**src/rtl/risco5_uart_pkg.sv**
```systemverilog
// Shared UART definitions: receiver FSM encoding and bit-timing helpers
// used by both the receiver and the transmitter.
package risco5_uart_pkg;

    localparam int unsigned DATA_BITS = 8;

    typedef enum logic [2:0] {
        RX_IDLE      = 3'd0,
        RX_START     = 3'd1,
        RX_DATA      = 3'd2,
        RX_STOP      = 3'd3,
        RX_WAIT_HIGH = 3'd4
    } rx_state_e;

    // Clock cycles per serial bit (integer division).
    function automatic int unsigned clks_per_bit(input int unsigned clock_freq,
                                                 input int unsigned bit_rate);
        return clock_freq / bit_rate;
    endfunction

    // Cycles from the start-bit edge to the middle of the start bit.
    function automatic int unsigned half_bit(input int unsigned clock_freq,
                                             input int unsigned bit_rate);
        return clks_per_bit(clock_freq, bit_rate) / 2;
    endfunction

endpackage

```
**src/rtl/uart_fifo.sv**
```systemverilog
// Synchronous first-word-fall-through FIFO.
// Ports: clk, reset_n (async, active low); push/wr_data write side;
// pop/rd_data read side (rd_data is the head entry while not empty);
// empty/full/count are registered status.
module uart_fifo #(
    parameter int unsigned DEPTH = 16,
    parameter int unsigned WIDTH = 8
) (
    input  logic                       clk,
    input  logic                       reset_n,
    input  logic                       push,
    input  logic [WIDTH-1:0]           wr_data,
    input  logic                       pop,
    output logic [WIDTH-1:0]           rd_data,
    output logic                       empty,
    output logic                       full,
    output logic [$clog2(DEPTH):0]     count
);
    localparam int unsigned AW = $clog2(DEPTH);
    localparam int unsigned CW = AW + 1;

    logic [WIDTH-1:0] mem_q [DEPTH];
    logic [AW-1:0]    wr_ptr_q, wr_ptr_d;
    logic [AW-1:0]    rd_ptr_q, rd_ptr_d;
    logic [CW-1:0]    count_q, count_d;
    logic             empty_q, empty_d;
    logic             full_q, full_d;
    logic             do_push_c, do_pop_c;

    // A pop in the same cycle frees a slot, so a push is allowed even when full.
    always_comb begin
        do_pop_c  = pop & ~empty_q;
        do_push_c = push & (~full_q | do_pop_c);
        wr_ptr_d  = wr_ptr_q + AW'(do_push_c);
        rd_ptr_d  = rd_ptr_q + AW'(do_pop_c);
        count_d   = count_q;
        if (do_push_c && !do_pop_c) begin
            count_d = count_q + CW'(1);
        end else if (!do_push_c && do_pop_c) begin
            count_d = count_q - CW'(1);
        end
        empty_d = (count_d == '0);
        full_d  = (count_d == CW'(DEPTH));
    end

    always_ff @(posedge clk or negedge reset_n) begin
        if (!reset_n) begin
            wr_ptr_q <= '0;
            rd_ptr_q <= '0;
            count_q  <= '0;
            empty_q  <= 1'b1;
            full_q   <= 1'b0;
        end else begin
            wr_ptr_q <= wr_ptr_d;
            rd_ptr_q <= rd_ptr_d;
            count_q  <= count_d;
            empty_q  <= empty_d;
            full_q   <= full_d;
        end
    end

    // Storage needs no reset; the pointers define what is valid.
    always_ff @(posedge clk) begin
        if (do_push_c) begin
            mem_q[wr_ptr_q] <= wr_data;
        end
    end

    assign rd_data = mem_q[rd_ptr_q];
    assign empty   = empty_q;
    assign full    = full_q;
    assign count   = count_q;

endmodule

```
**src/rtl/uart_rx_buffered.sv**
```systemverilog
// 8N1 UART receiver feeding a FWFT byte FIFO.
// Ports: clk, reset_n (async, active low); rx serial input (async, idle high);
// rd_en pops the head byte shown on rd_data; empty/full/count FIFO status;
// frame_error/overflow sticky flags cleared by a clear_errors pulse.
module uart_rx_buffered
    import risco5_uart_pkg::*;
#(
    parameter int unsigned CLOCK_FREQ  = 100_000_000,
    parameter int unsigned BIT_RATE    = 115_200,
    parameter int unsigned BUFFER_SIZE = 16
) (
    input  logic                           clk,
    input  logic                           reset_n,
    input  logic                           rx,
    input  logic                           rd_en,
    output logic [7:0]                     rd_data,
    output logic                           empty,
    output logic                           full,
    output logic [$clog2(BUFFER_SIZE):0]   count,
    output logic                           frame_error,
    output logic                           overflow,
    input  logic                           clear_errors
);
    localparam int unsigned CLKS_PER_BIT = clks_per_bit(CLOCK_FREQ, BIT_RATE);
    localparam int unsigned HALF_BIT     = half_bit(CLOCK_FREQ, BIT_RATE);
    localparam int unsigned CNT_W        = $clog2(CLKS_PER_BIT + 1);

    rx_state_e                state_q, state_d;
    logic                     rx_meta_q, rx_meta_d;
    logic                     rx_sync_q, rx_sync_d;
    logic [CNT_W-1:0]         cnt_q, cnt_d;
    logic [2:0]               bit_idx_q, bit_idx_d;
    logic [DATA_BITS-1:0]     shift_q, shift_d;
    logic                     frame_error_q, frame_error_d;
    logic                     overflow_q, overflow_d;
    logic                     half_done_c, bit_done_c;
    logic                     push_c, set_fe_c, set_ov_c;

    assign half_done_c = (cnt_q == CNT_W'(HALF_BIT - 1));
    assign bit_done_c  = (cnt_q == CNT_W'(CLKS_PER_BIT - 1));

    // State register.
    always_ff @(posedge clk or negedge reset_n) begin
        if (!reset_n) begin
            state_q <= RX_IDLE;
        end else begin
            state_q <= state_d;
        end
    end

    // Next-state logic.
    always_comb begin
        state_d = state_q;
        case (state_q)
            RX_IDLE:      if (!rx_sync_q) state_d = RX_START;
            RX_START:     if (half_done_c) state_d = rx_sync_q ? RX_IDLE : RX_DATA;
            RX_DATA:      if (bit_done_c && bit_idx_q == 3'(DATA_BITS - 1)) state_d = RX_STOP;
            RX_STOP:      if (bit_done_c) state_d = rx_sync_q ? RX_IDLE : RX_WAIT_HIGH;
            RX_WAIT_HIGH: if (rx_sync_q) state_d = RX_IDLE;
            default:      state_d = RX_IDLE;
        endcase
    end

    // Datapath and event outputs of the FSM.
    always_comb begin
        rx_meta_d = rx;
        rx_sync_d = rx_meta_q;
        cnt_d     = cnt_q + CNT_W'(1);
        bit_idx_d = bit_idx_q;
        shift_d   = shift_q;
        push_c    = 1'b0;
        set_fe_c  = 1'b0;
        set_ov_c  = 1'b0;
        case (state_q)
            RX_IDLE: begin
                cnt_d     = '0;
                bit_idx_d = '0;
            end
            RX_START: begin
                if (half_done_c) cnt_d = '0;
            end
            RX_DATA: begin
                if (bit_done_c) begin
                    cnt_d     = '0;
                    shift_d   = {rx_sync_q, shift_q[DATA_BITS-1:1]};
                    bit_idx_d = bit_idx_q + 3'd1;
                end
            end
            RX_STOP: begin
                if (bit_done_c) begin
                    cnt_d = '0;
                    if (!rx_sync_q) begin
                        set_fe_c = 1'b1;
                    end else if (full) begin
                        set_ov_c = 1'b1;
                    end else begin
                        push_c = 1'b1;
                    end
                end
            end
            default: cnt_d = '0;
        endcase
        // A set event outranks a simultaneous clear.
        frame_error_d = set_fe_c | (frame_error_q & ~clear_errors);
        overflow_d    = set_ov_c | (overflow_q & ~clear_errors);
    end

    // Synchronizer, bit timing, shift register and sticky flags.
    always_ff @(posedge clk or negedge reset_n) begin
        if (!reset_n) begin
            rx_meta_q     <= 1'b1;
            rx_sync_q     <= 1'b1;
            cnt_q         <= '0;
            bit_idx_q     <= '0;
            shift_q       <= '0;
            frame_error_q <= 1'b0;
            overflow_q    <= 1'b0;
        end else begin
            rx_meta_q     <= rx_meta_d;
            rx_sync_q     <= rx_sync_d;
            cnt_q         <= cnt_d;
            bit_idx_q     <= bit_idx_d;
            shift_q       <= shift_d;
            frame_error_q <= frame_error_d;
            overflow_q    <= overflow_d;
        end
    end

    uart_fifo #(
        .DEPTH (BUFFER_SIZE),
        .WIDTH (DATA_BITS)
    ) u_fifo (
        .clk     (clk),
        .reset_n (reset_n),
        .push    (push_c),
        .wr_data (shift_q),
        .pop     (rd_en),
        .rd_data (rd_data),
        .empty   (empty),
        .full    (full),
        .count   (count)
    );

    assign frame_error = frame_error_q;
    assign overflow    = overflow_q;

endmodule

```
**config.mk**
```make
export PLATFORM = ihp-sg13g2
export DESIGN_NAME = uart_rx_buffered
export DESIGN_NICKNAME = d
export VERILOG_FILES = /design/src/rtl/risco5_uart_pkg.sv /design/src/rtl/uart_fifo.sv /design/src/rtl/uart_rx_buffered.sv
export SDC_FILE = /design/constraint.sdc
export NUM_CORES = 1
export LEC_CHECK = 0
export BUFFER_PORTS_ARGS = -buffer_cell sg13g2_buf_2
export CAP_MARGIN = 0
export CORE_ASPECT_RATIO = 0.9
export CORE_MARGIN = 20
export CORE_UTILIZATION = 61
export CTS_CLUSTER_DIAMETER = 120
export DETAILED_ROUTE_END_ITERATION = 8
export GPL_TIMING_DRIVEN = 0
export PLACE_DENSITY = 0.83
export RECOVER_POWER = 100
export SETUP_SLACK_MARGIN = 0.5
export SLEW_MARGIN = 10
export SYNTH_ARGS = -nofsm -noshare
export SYNTH_HDL_FRONTEND = slang
export SYNTH_HIERARCHICAL = 1
export SYNTH_SLANG_ARGS = --single-unit
```
**constraint.sdc**
```tcl
create_clock -name clk -period 2.4 [get_ports clk]
set_input_delay 0.12 -clock clk [delete_from_list [all_inputs] [get_ports clk]]
set_output_delay 0.12 -clock clk [all_outputs]
set_load 0.01 [all_outputs]
```
==> reports/results.ini, run 1 <==
[finish]
diodes=0
fillCellCount=881
layout_commonest_cell=dfrbpq_1
area_growth_syn_to_layout_pct=20.88
nets=838
drive_above_1_share_pct=13.18
final_cell_mix=dfrbpq_1, mux2_1, tiehi, buf_1, buf_8
final_cells=842

[synthesis]
ys.flop_type=dfrbpq_1
synthesis.area_sq_um=14690
yosys_register_bits=171
ys_seq_area_share_pct=57.01
syn_area_per_cell_sq_um=24.86
syn_inst=591
ys_types=35
yosysWarnings=4

[global_routing]
overflow=0
grt_pass1_wl_microns=39270
antenna_found_initial=0
grtUsageTotal_pct=8.802
grt_pass1_vias=5568
grt_max_degree=17

[run_status]
status=complete, but fails checks
violations=fanout limit

[timing]
rsz0062_at_grt=no
period_needed_ns=2.054
tightest_slew_ns=0.5199
min_period_over_period_pct=85.58
setup_tns_ns=0
fin_skew_ns=0.007657
final_max_slew_viol_count=0
slew_headroom_pct=79.27
fmax_ghz=0.4869
setup_viol=0
hold_viol=0
fanout_violations=1

[setup_path]
max_stage_delay_ns=0.21
path_cells=nor2_1, nand4_1, buf_1, nor2_1, nand2_1, nor3_1, buf_2, nand2_2, a21o_1, buf_4, nor4_2, buf_8, mux2_1
crit_arrival_ns=2.30
crit_top_cell=nor2_1
crit_fanout=8
critical_path_class=reg2reg
start_kind=flop
crit_buf_inv=4
critPathSlowestCell=dfrbpq_1
required_ns=2.65
end_kind=flop
crit_family=simple AND/OR/NAND/NOR gates

[drt]
routed_wl_microns=25260
dr_total_vias=5234
routed_via_density=6.216
drc=0
first_pass_iters=4
ant_nets=0
drt-wirelength-per-cell_microns=30.00
dr.first_iter.drc_count=225

[clock_tree]
clk_path_buf_depth=3
cts_buffers=49
insertion_delay_ns=0.37
cts_tree=done
h-tree-depth=5
clock-sinks=171
cts_root_buf=buf_8
clk_pin_slew_ns=0.03

[hold_path]
hold_path_class=in2async

[floorplanning]
dieArea_sq_um=38120
start_util_pct=62.69
chipWidth_microns=203.6
taps=0
pin_count=22
core_area_sq_um=23440
rows=38
die_h_microns=187.2

[power]
power.density_nw_per_um2=473.9
p_leak_nw=494.1
peakVddDrop_uv=5412

[placement]
dp_cells=765
numPortBuffers=21
finalWeightedCongestion=0.5100
hpwl_microns=18100

[run]
maxCapViolCount=0

-- power by group --
group	switching, mW	internal (mW)	total [mW]
Combinational	0.560	0.794	1.35
Clock	0.918	1.99	2.91
Sequential	0.101	4.06	4.16
Total	1.58	6.84	8.42
-- worst reg2reg max path, stage by stage (launching register included) --
cell      delay, ns
dfrbpq_1       0.21
nor2_1         0.08
nand4_1        0.12
buf_1          0.10
nor2_1         0.18
nand2_1        0.14
nor3_1         0.21
buf_2          0.15
nand2_2        0.06
a21o_1         0.11
buf_4          0.09
nor4_2         0.16
buf_8          0.15
mux2_1         0.17
-- sequential cells by signal, summed over array words and instances (netlist names), 3 cells and up --
name	count
shift_q	8
u_fifo/count	5
u_fifo/rd_ptr_q	4
u_fifo/wr_ptr_q	4
state_q	3
cnt_q	10
bit_idx_q	3
u_fifo/mem_q	128
-- final timing paths --
check	from	end	slack [ns]	cells past startpoint
worst max-delay path	cnt_q[2]	u_fifo/mem_q[13][7]	0.35	13
worst min-delay path	reset_n	u_fifo/full	0.05	2
worst max register to register	cnt_q[2]	u_fifo/mem_q[13][7]	0.35	13
worst min register to register	rx_meta_q	rx_sync_q	0.20	0
max in group asynchronous	reset_n	shift_q[4]	1.80	4
min in group clk	rx_meta_q	rx_sync_q	0.20	0
-- synth_stat cells, drive strengths merged, types with 4 or more instances --
| master | count | area (sq um) |
|---|---|---|
| nand2 | 28 | 206.8 |
| dfrbpq | 171 | 8377 |
| nor3 | 9 | 81.65 |
| a21oi | 12 | 125.2 |
| o21ai | 10 | 90.72 |
| a21o | 4 | 50.80 |
| a22oi | 16 | 173.6 |
| nor2 | 27 | 203.2 |
| mux2 | 140 | 2542 |
| buf | 55 | 647.7 |
| mux4 | 32 | 1219 |
| xor2 | 5 | 72.58 |
| inv | 14 | 78.02 |
| nand3 | 12 | 108.9 |
| nor4 | 10 | 163.3 |
| and2 | 5 | 45.36 |
| nand4 | 8 | 87.09 |
| xnor2 | 17 | 246.8 |
-- metal layers --
| layer | global-route usage, % | routed length (microns) |
|---|---|---|
| Metal2 | 21.69 | 13450 |
| Metal4 | 0.3774 | 922 |
| Metal3 | 14.00 | 10890 |
| Metal5 | 0 | 0 |
-- cell families after synthesis --
family,synth area share [%]
flops,57.01
other cells,0.04939
buf+inv,4.939
mux,25.60
simple gates,7.137
compound gates,3.095
xor+xnor,2.173
-- stage by stage --
stage                     setup WS (ns)  utilization [%]  hold WS [ns]  instance area, sq um  power [mW]
after CTS                        0.5112            75.50       0.04026                 17700       8.439
final                            0.3460            75.77       0.04915                 17760       8.419
after global routing             0.2284            75.77       0.04417                 17760       8.640
after detailed placement         0.1022            68.24        0.1953                 16000       5.533
after floorplan                  0.6009                -        0.1708                 15620       5.225
after global placement           0.2230            67.43        0.1855                 15810       5.453
-- repair_timing --
| item | in CTS | in global routing |
|---|---|---|
| pin swaps | 3 | 3 |
| gates resized for setup | 12 | 13 |
| endpoints found under the hold margin | 4 | 0 |
| endpoints found under the setup margin | 145 | 119 |
| hold buffers | 3 | 0 |
| setup buffers | 6 | 8 |
-- layout make-up --
| class | instances | area [sq um] | area share, % |
|---|---|---|---|
| clock buffers | 49 | 1504 | 8.468 |
| repair buffers | 64 | 564.3 | 3.177 |
| flip-flops and latches | 171 | 8379 | 47.17 |
| tie cells | 128 | 929.0 | 5.230 |
| clock inverters | 11 | 59.88 | 0.3371 |
| plain buffers | 55 | 656.8 | 3.698 |
| inverters | 14 | 78.02 | 0.4392 |
| multi-input cells | 350 | 5592 | 31.48 |
Power figures use the tool's default switching activity.
==> run 2: changes to the inputs <==
--- a/config.mk
+++ b/config.mk
@@ -13,8 +13,10 @@
 export CTS_CLUSTER_DIAMETER = 120
 export DETAILED_ROUTE_END_ITERATION = 8
 export GPL_TIMING_DRIVEN = 0
+export MAX_ROUTING_LAYER = Metal4
 export PLACE_DENSITY = 0.83
 export RECOVER_POWER = 100
+export REMOVE_ABC_BUFFERS = 1
 export SETUP_SLACK_MARGIN = 0.5
 export SLEW_MARGIN = 10
 export SYNTH_ARGS = -nofsm -noshare
==> run 2 against run 1 <==
- the flow still finishes with violations (fanout limit)
- wire length up 10%
- final area down 2.6%
- clock-buffer cell count unchanged
- non-clock buffer count down 33
- first-iteration DRC count up 40%
- critical endpoint is now u_fifo/mem_q[1][6]
- highest routed layer unchanged
==> reports/results.ini, run 2 (synthesis results as in run 1) <==
[drt]
ant_nets=0  ; unchanged
drc=0  ; unchanged
drt-wirelength-per-cell_microns=34.36  ; +15%
routed_wl_microns=27800  ; +10%
first_pass_iters=4  ; unchanged
routed_via_density=6.507  ; +4.7%
dr_total_vias=5264  ; +0.57%
dr.first_iter.drc_count=316  ; +40%

[placement]
dp_cells=723  ; -5.5%
finalWeightedCongestion=0.6007  ; +18%
hpwl_microns=17910  ; -1.1%
placed_area_sq_um=15440  ; -3.5%
numPortBuffers=21  ; unchanged
dp_slack_ns=-0.3531  ; -0.4553 ns

[clock_tree]
clk_pin_slew_ns=0.03  ; about the same
h-tree-depth=5  ; unchanged
cts_tree=done
insertion_delay_ns=0.38  ; about the same
cts_root_buf=buf_8
clk_path_buf_depth=3  ; unchanged
clock-sinks=171  ; unchanged
cts_buffers=49  ; unchanged

[finish]
largest_reg_flops=128  ; unchanged
final_cells=809  ; -3.9%
drive_above_1_share_pct=10.75  ; -2.4 points
final_cell_mix=dfrbpq_1, mux2_1, tiehi, buf_1, buf_8
finish.instance_area_sq_um=17300  ; -2.6%
top_regs=u_fifo/mem_q: 128 flops, cnt_q: 10 flops, shift_q: 8 flops
fillCellCount=870  ; -1.2%
multiInputGateArea_sq_um=5539  ; -0.94%
nets=805  ; -3.9%
final-seq-area_sq_um=8379  ; unchanged
top_register=u_fifo/mem_q
layout_commonest_cell=dfrbpq_1
diodes=0  ; unchanged
area_growth_syn_to_layout_pct=17.73

[global_routing]
overflow=0  ; unchanged
grt_pass1_vias=5584  ; +0.29%
antenna_found_initial=0  ; unchanged
grt_max_degree=17  ; unchanged
grt_pass1_wl_microns=42030  ; +7.0%
grtUsageTotal_pct=13.41  ; +4.6 points

[floorplanning]
dieArea_sq_um=38120  ; unchanged
die_h_microns=187.2  ; unchanged
rows=38  ; unchanged
start_util_pct=62.69  ; unchanged
pin_count=22  ; unchanged
taps=0  ; unchanged
core_area_sq_um=23440  ; unchanged
chipWidth_microns=203.6  ; unchanged

[timing]
tightest_slew_ns=0.9641  ; +0.4442 ns
hold_viol=0  ; unchanged
final_max_slew_viol_count=0  ; unchanged
rsz0062_at_grt=yes
fanout_violations=1  ; unchanged
worst_slack_ns=0.3832  ; +0.03721 ns
fmax_ghz=0.4958  ; +1.8%
min_period_over_period_pct=84.03  ; -1.6 points
period_needed_ns=2.017  ; -0.03721 ns
fin_skew_ns=0.01304  ; +0.005387 ns
setup_viol=0  ; unchanged
slew_headroom_pct=61.55  ; -18 points

[setup_path]
start_kind=flop
crit_fanout=8  ; unchanged
max_stage_delay_ns=0.28  ; +0.07 ns
crit_buf_inv=2  ; -2
required_ns=2.66  ; about the same
end_kind=flop
path_cells=nand4_1, buf_1, nor2_1, nand2_1, nor3_1, nand2_1, a21o_1, nor4_1, buf_8, mux2_1
critical_path_class=reg2reg
crit_arrival_ns=2.28  ; -0.02 ns
critPathSlowestCell=nor4_1
crit_family=simple AND/OR/NAND/NOR gates
crit_top_cell=nand2_1

[run_status]
violations=fanout limit
status=complete, but fails checks

[power]
peakVddDrop_uv=7049  ; +30%
p_leak_nw=523.9  ; +6.0%
power.density_nw_per_um2=485.0  ; +2.3%

[run]
maxCapViolCount=0  ; unchanged

[hold_path]
hold_path_class=in2reg

-- run 2: what timing repair did --
action                     4_1_cts  5_1_grt
pin swaps                       16        2
hold buffers                     2        0
hold endpoints to repair         3        0
gates resized for setup         13        9
setup buffers                   20        4
setup endpoints to repair      145       83
-- run 2: final cells by class --
class,count,share of cell area (%)
repair buffers,86,4.688
multi-input cells,350,32.02
inverters,14,0.4510
flip-flops and latches,171,48.43
tie cells,128,5.370
clock buffers,49,8.694
clock inverters,11,0.3461
-- run 2: worst register-to-register path: stages (launching register included) --
cell and delay, ns:
dfrbpq_1 0.25, nand4_1 0.15, buf_1 0.12, nor2_1 0.14, nand2_1 0.13, nor3_1 0.18, nand2_1 0.11, a21o_1 0.21
nor4_1 0.28, buf_8 0.17, mux2_1 0.17
-- run 2: through the flow --
step                TNS, ns  hold WS [ns]  util [%]  power [mW]
CTS                       0      0.009163     74.11       8.361
floorplan                 0        0.1708         -       5.246
detailed placement   -15.89        0.1902     65.87       5.439
global placement     -6.585        0.1854     64.67       5.526
finish                    0       0.02458     73.80       8.391
global route              0       0.03353     73.80       8.592
-- run 2: worst paths after layout --
| path | slack [ns] | startpoint | depth (start not counted) | to |
|---|---|---|---|---|
| hold / removal | 0.02 | rd_en | 3 | u_fifo/rd_ptr_q[0] |
| setup / recovery | 0.38 | cnt_q[0] | 10 | u_fifo/mem_q[1][6] |
| min in group asynchronous | 0.13 | reset_n | 2 | state_q[2] |
| max in group asynchronous | 1.95 | reset_n | 3 | shift_q[1] |
| hold reg to reg | 0.20 | rx_meta_q | 0 | rx_sync_q |
| setup reg to reg | 0.38 | cnt_q[0] | 10 | u_fifo/mem_q[1][6] |
-- run 2: per-layer routing --
metal,up-vias,wire (microns),track usage (%)
Metal1,2604,-,-
Metal2,2545,15220,24.93
Metal3,115,11730,14.73
Metal4,0,843,0.2059
Metal5,-,0,-
-- run 2: power breakdown --
part           switching, mW  internal, mW
sequential             0.145          4.05
combinational          0.494         0.733
clock                  0.971          1.99
==> run 3: changes to the inputs <==
==> constraint.sdc (replaced) <==
create_clock -name clk -period 2.03 [get_ports clk]
set_input_delay 0.1015 -clock clk [delete_from_list [all_inputs] [get_ports clk]]
set_output_delay 0.1015 -clock clk [all_outputs]
set_load 0.01 [all_outputs]
==> run 3 against run 2 <==
- the flow still finishes with violations (fanout limit)
- non-clock buffer count up 45
- die area stayed put
- setup slack worse by 0.29 ns
- via count is 11% higher
- final area up 4.5%
- critical endpoint is now u_fifo/mem_q[14][5]
- highest routed layer unchanged
==> reports/results.ini, run 3 (synthesis results as in run 1) <==
[drt]
drt-wirelength-per-cell_microns=36.29  ; +5.6%
routed_wl_microns=31000  ; +12%
dr.first_iter.drc_count=486  ; +54%
drc=0  ; unchanged
routed_via_density=6.869  ; +5.6%
ant_nets=0  ; unchanged
first_pass_iters=5  ; +1
dr_total_vias=5866  ; +11%

[clock_tree]
cts_root_buf=buf_8
clock-sinks=171  ; unchanged
clk_path_buf_depth=3  ; unchanged
cts_tree=done
h-tree-depth=5  ; unchanged
insertion_delay_ns=0.38  ; about the same
cts_buffers=49  ; unchanged
clk_pin_slew_ns=0.03  ; about the same

[global_routing]
grtUsageTotal_pct=14.35  ; +0.94 points
grt_pass1_vias=5836  ; +4.5%
antenna_found_initial=0  ; unchanged
grt_pass1_wl_microns=44830  ; +6.7%
overflow=0  ; unchanged
grt_max_degree=17  ; unchanged

[timing]
setup_viol=0  ; unchanged
fin_skew_ns=0.008314  ; -0.004731 ns
fanout_violations=1  ; unchanged
worst_slack_ns=0.09263  ; -0.2906 ns
period_needed_ns=1.937  ; -0.07938 ns
tightest_slew_ns=0.3092  ; -0.6549 ns
slew_headroom_pct=87.67  ; +26 points
hold-worst-slack_ns=0.1183  ; +0.09375 ns
fmax_ghz=0.5162  ; +4.1%
rsz0062_at_grt=yes
hold_viol=0  ; unchanged
final_max_slew_viol_count=0  ; unchanged
min_period_over_period_pct=95.44  ; +11 points

[setup_path]
start_kind=flop
critical_path_class=reg2reg
required_ns=2.29  ; -0.37 ns
end_kind=flop
crit_arrival_ns=2.19  ; -0.09 ns
crit_fanout=8  ; unchanged

[floorplanning]
start_util_pct=62.69  ; unchanged
pin_count=22  ; unchanged
rows=38  ; unchanged
core_area_sq_um=23440  ; unchanged
dieArea_sq_um=38120  ; unchanged
die_h_microns=187.2  ; unchanged
taps=0  ; unchanged
chipWidth_microns=203.6  ; unchanged

[power]
power.density_nw_per_um2=566.0  ; +17%
p_leak_nw=505.3  ; -3.6%
peakVddDrop_uv=8316  ; +18%
power_mw=10.23  ; +22%

[placement]
hpwl_microns=17910  ; unchanged
dp_slack_ns=-0.7231  ; -0.3700 ns
finalWeightedCongestion=0.6007  ; unchanged
numPortBuffers=21  ; unchanged
dp_cells=723  ; unchanged

[finish]
layout_commonest_cell=dfrbpq_1
nets=850  ; +5.6%
final-seq-area_sq_um=8390  ; +0.13%
area_growth_syn_to_layout_pct=23.03
diodes=0  ; unchanged
final_cell_mix=dfrbpq_1, mux2_1, tiehi, buf_1, buf_8
top_register=u_fifo/mem_q
final_cells=854  ; +5.6%
multiInputGateArea_sq_um=5632  ; +1.7%
largest_reg_flops=128  ; unchanged
top_regs=u_fifo/mem_q: 128 flops, cnt_q: 10 flops, shift_q: 8 flops
drive_above_1_share_pct=14.87  ; +4.1 points
fillCellCount=763  ; -12%

[run]
maxCapViolCount=0  ; unchanged

[hold_path]
hold_path_class=in2async

[run_status]
status=complete, but fails checks
violations=fanout limit

## run 3: cell count changes in the layout (fill, tap and decap cells not counted), sizes merged
| cell | delta |
|---|---|
| dlygate4sd3 | +1 |
| buf | +44 |
## run 3: metrics by stage
step                setup TNS (ns)  instance area, sq um  utilization (%)
finish                           0                 18080            77.12
global route                     0                 18080            77.12
CTS                              0                 17850            76.16
detailed placement          -61.15                 15440            65.87
global placement            -49.83                 15160            64.67
floorplan                        0                 14970                -
## run 3: layout make-up
class,count,area share [%]
Clock buffer,49,8.320
Clock inverter,11,0.3312
Inverter,14,0.4617
Multi-Input combinational cell,350,31.15
Sequential cell,171,46.41
Tie cell,128,5.138
Timing Repair Buffer,131,8.189
## run 3: timing repair
| item | in CTS | in global routing |
|---|---|---|
| endpoints found under the setup margin | 155 | 152 |
| gates resized for setup | 54 | 25 |
| hold buffers | 3 | 0 |
| setup buffers | 52 | 16 |
| pin swaps | 22 | 19 |
| hold endpoints to repair | 4 | 0 |
## run 3: report_power, final
group          switching, mW  total, mW  internal (mW)
logic                  0.680       1.73           1.05
clock network           1.15       3.51           2.35
registers              0.187       4.99           4.80
## run 3: path summary, 6_finish.rpt
kind | cells past startpoint | from | slack, ns | endpoint
max reg2reg | 12 | cnt_q[2] | 0.09 | u_fifo/mem_q[14][5]
max in group asynchronous | 3 | reset_n | 1.57 | shift_q[0]
max | 12 | cnt_q[2] | 0.09 | u_fifo/mem_q[14][5]
min reg2reg | 0 | rx_meta_q | 0.20 | rx_sync_q
min | 2 | reset_n | 0.12 | u_fifo/rd_ptr_q[2]
min in group clk | 0 | rx_meta_q | 0.20 | rx_sync_q
## run 3: layer usage
metal,up-vias,wire (microns),track usage [%]
Metal1,2700,-,-
Metal5,-,0,-
Metal3,316,12180,14.84
Metal2,2850,16630,27.68
Metal4,0,2182,0.3888
## run 3: critical path, cell delays in order, from the launching register on
cell      delay (ns)
dfrbpq_1        0.19
nor2_1          0.11
nand4_1         0.13
buf_1           0.11
nor2_1          0.12
nand2_1         0.11
nor3_2          0.11
buf_2           0.13
nand3b_1        0.15
a21oi_2         0.18
nand3_1         0.19
buf_8           0.15
mux2_1          0.14
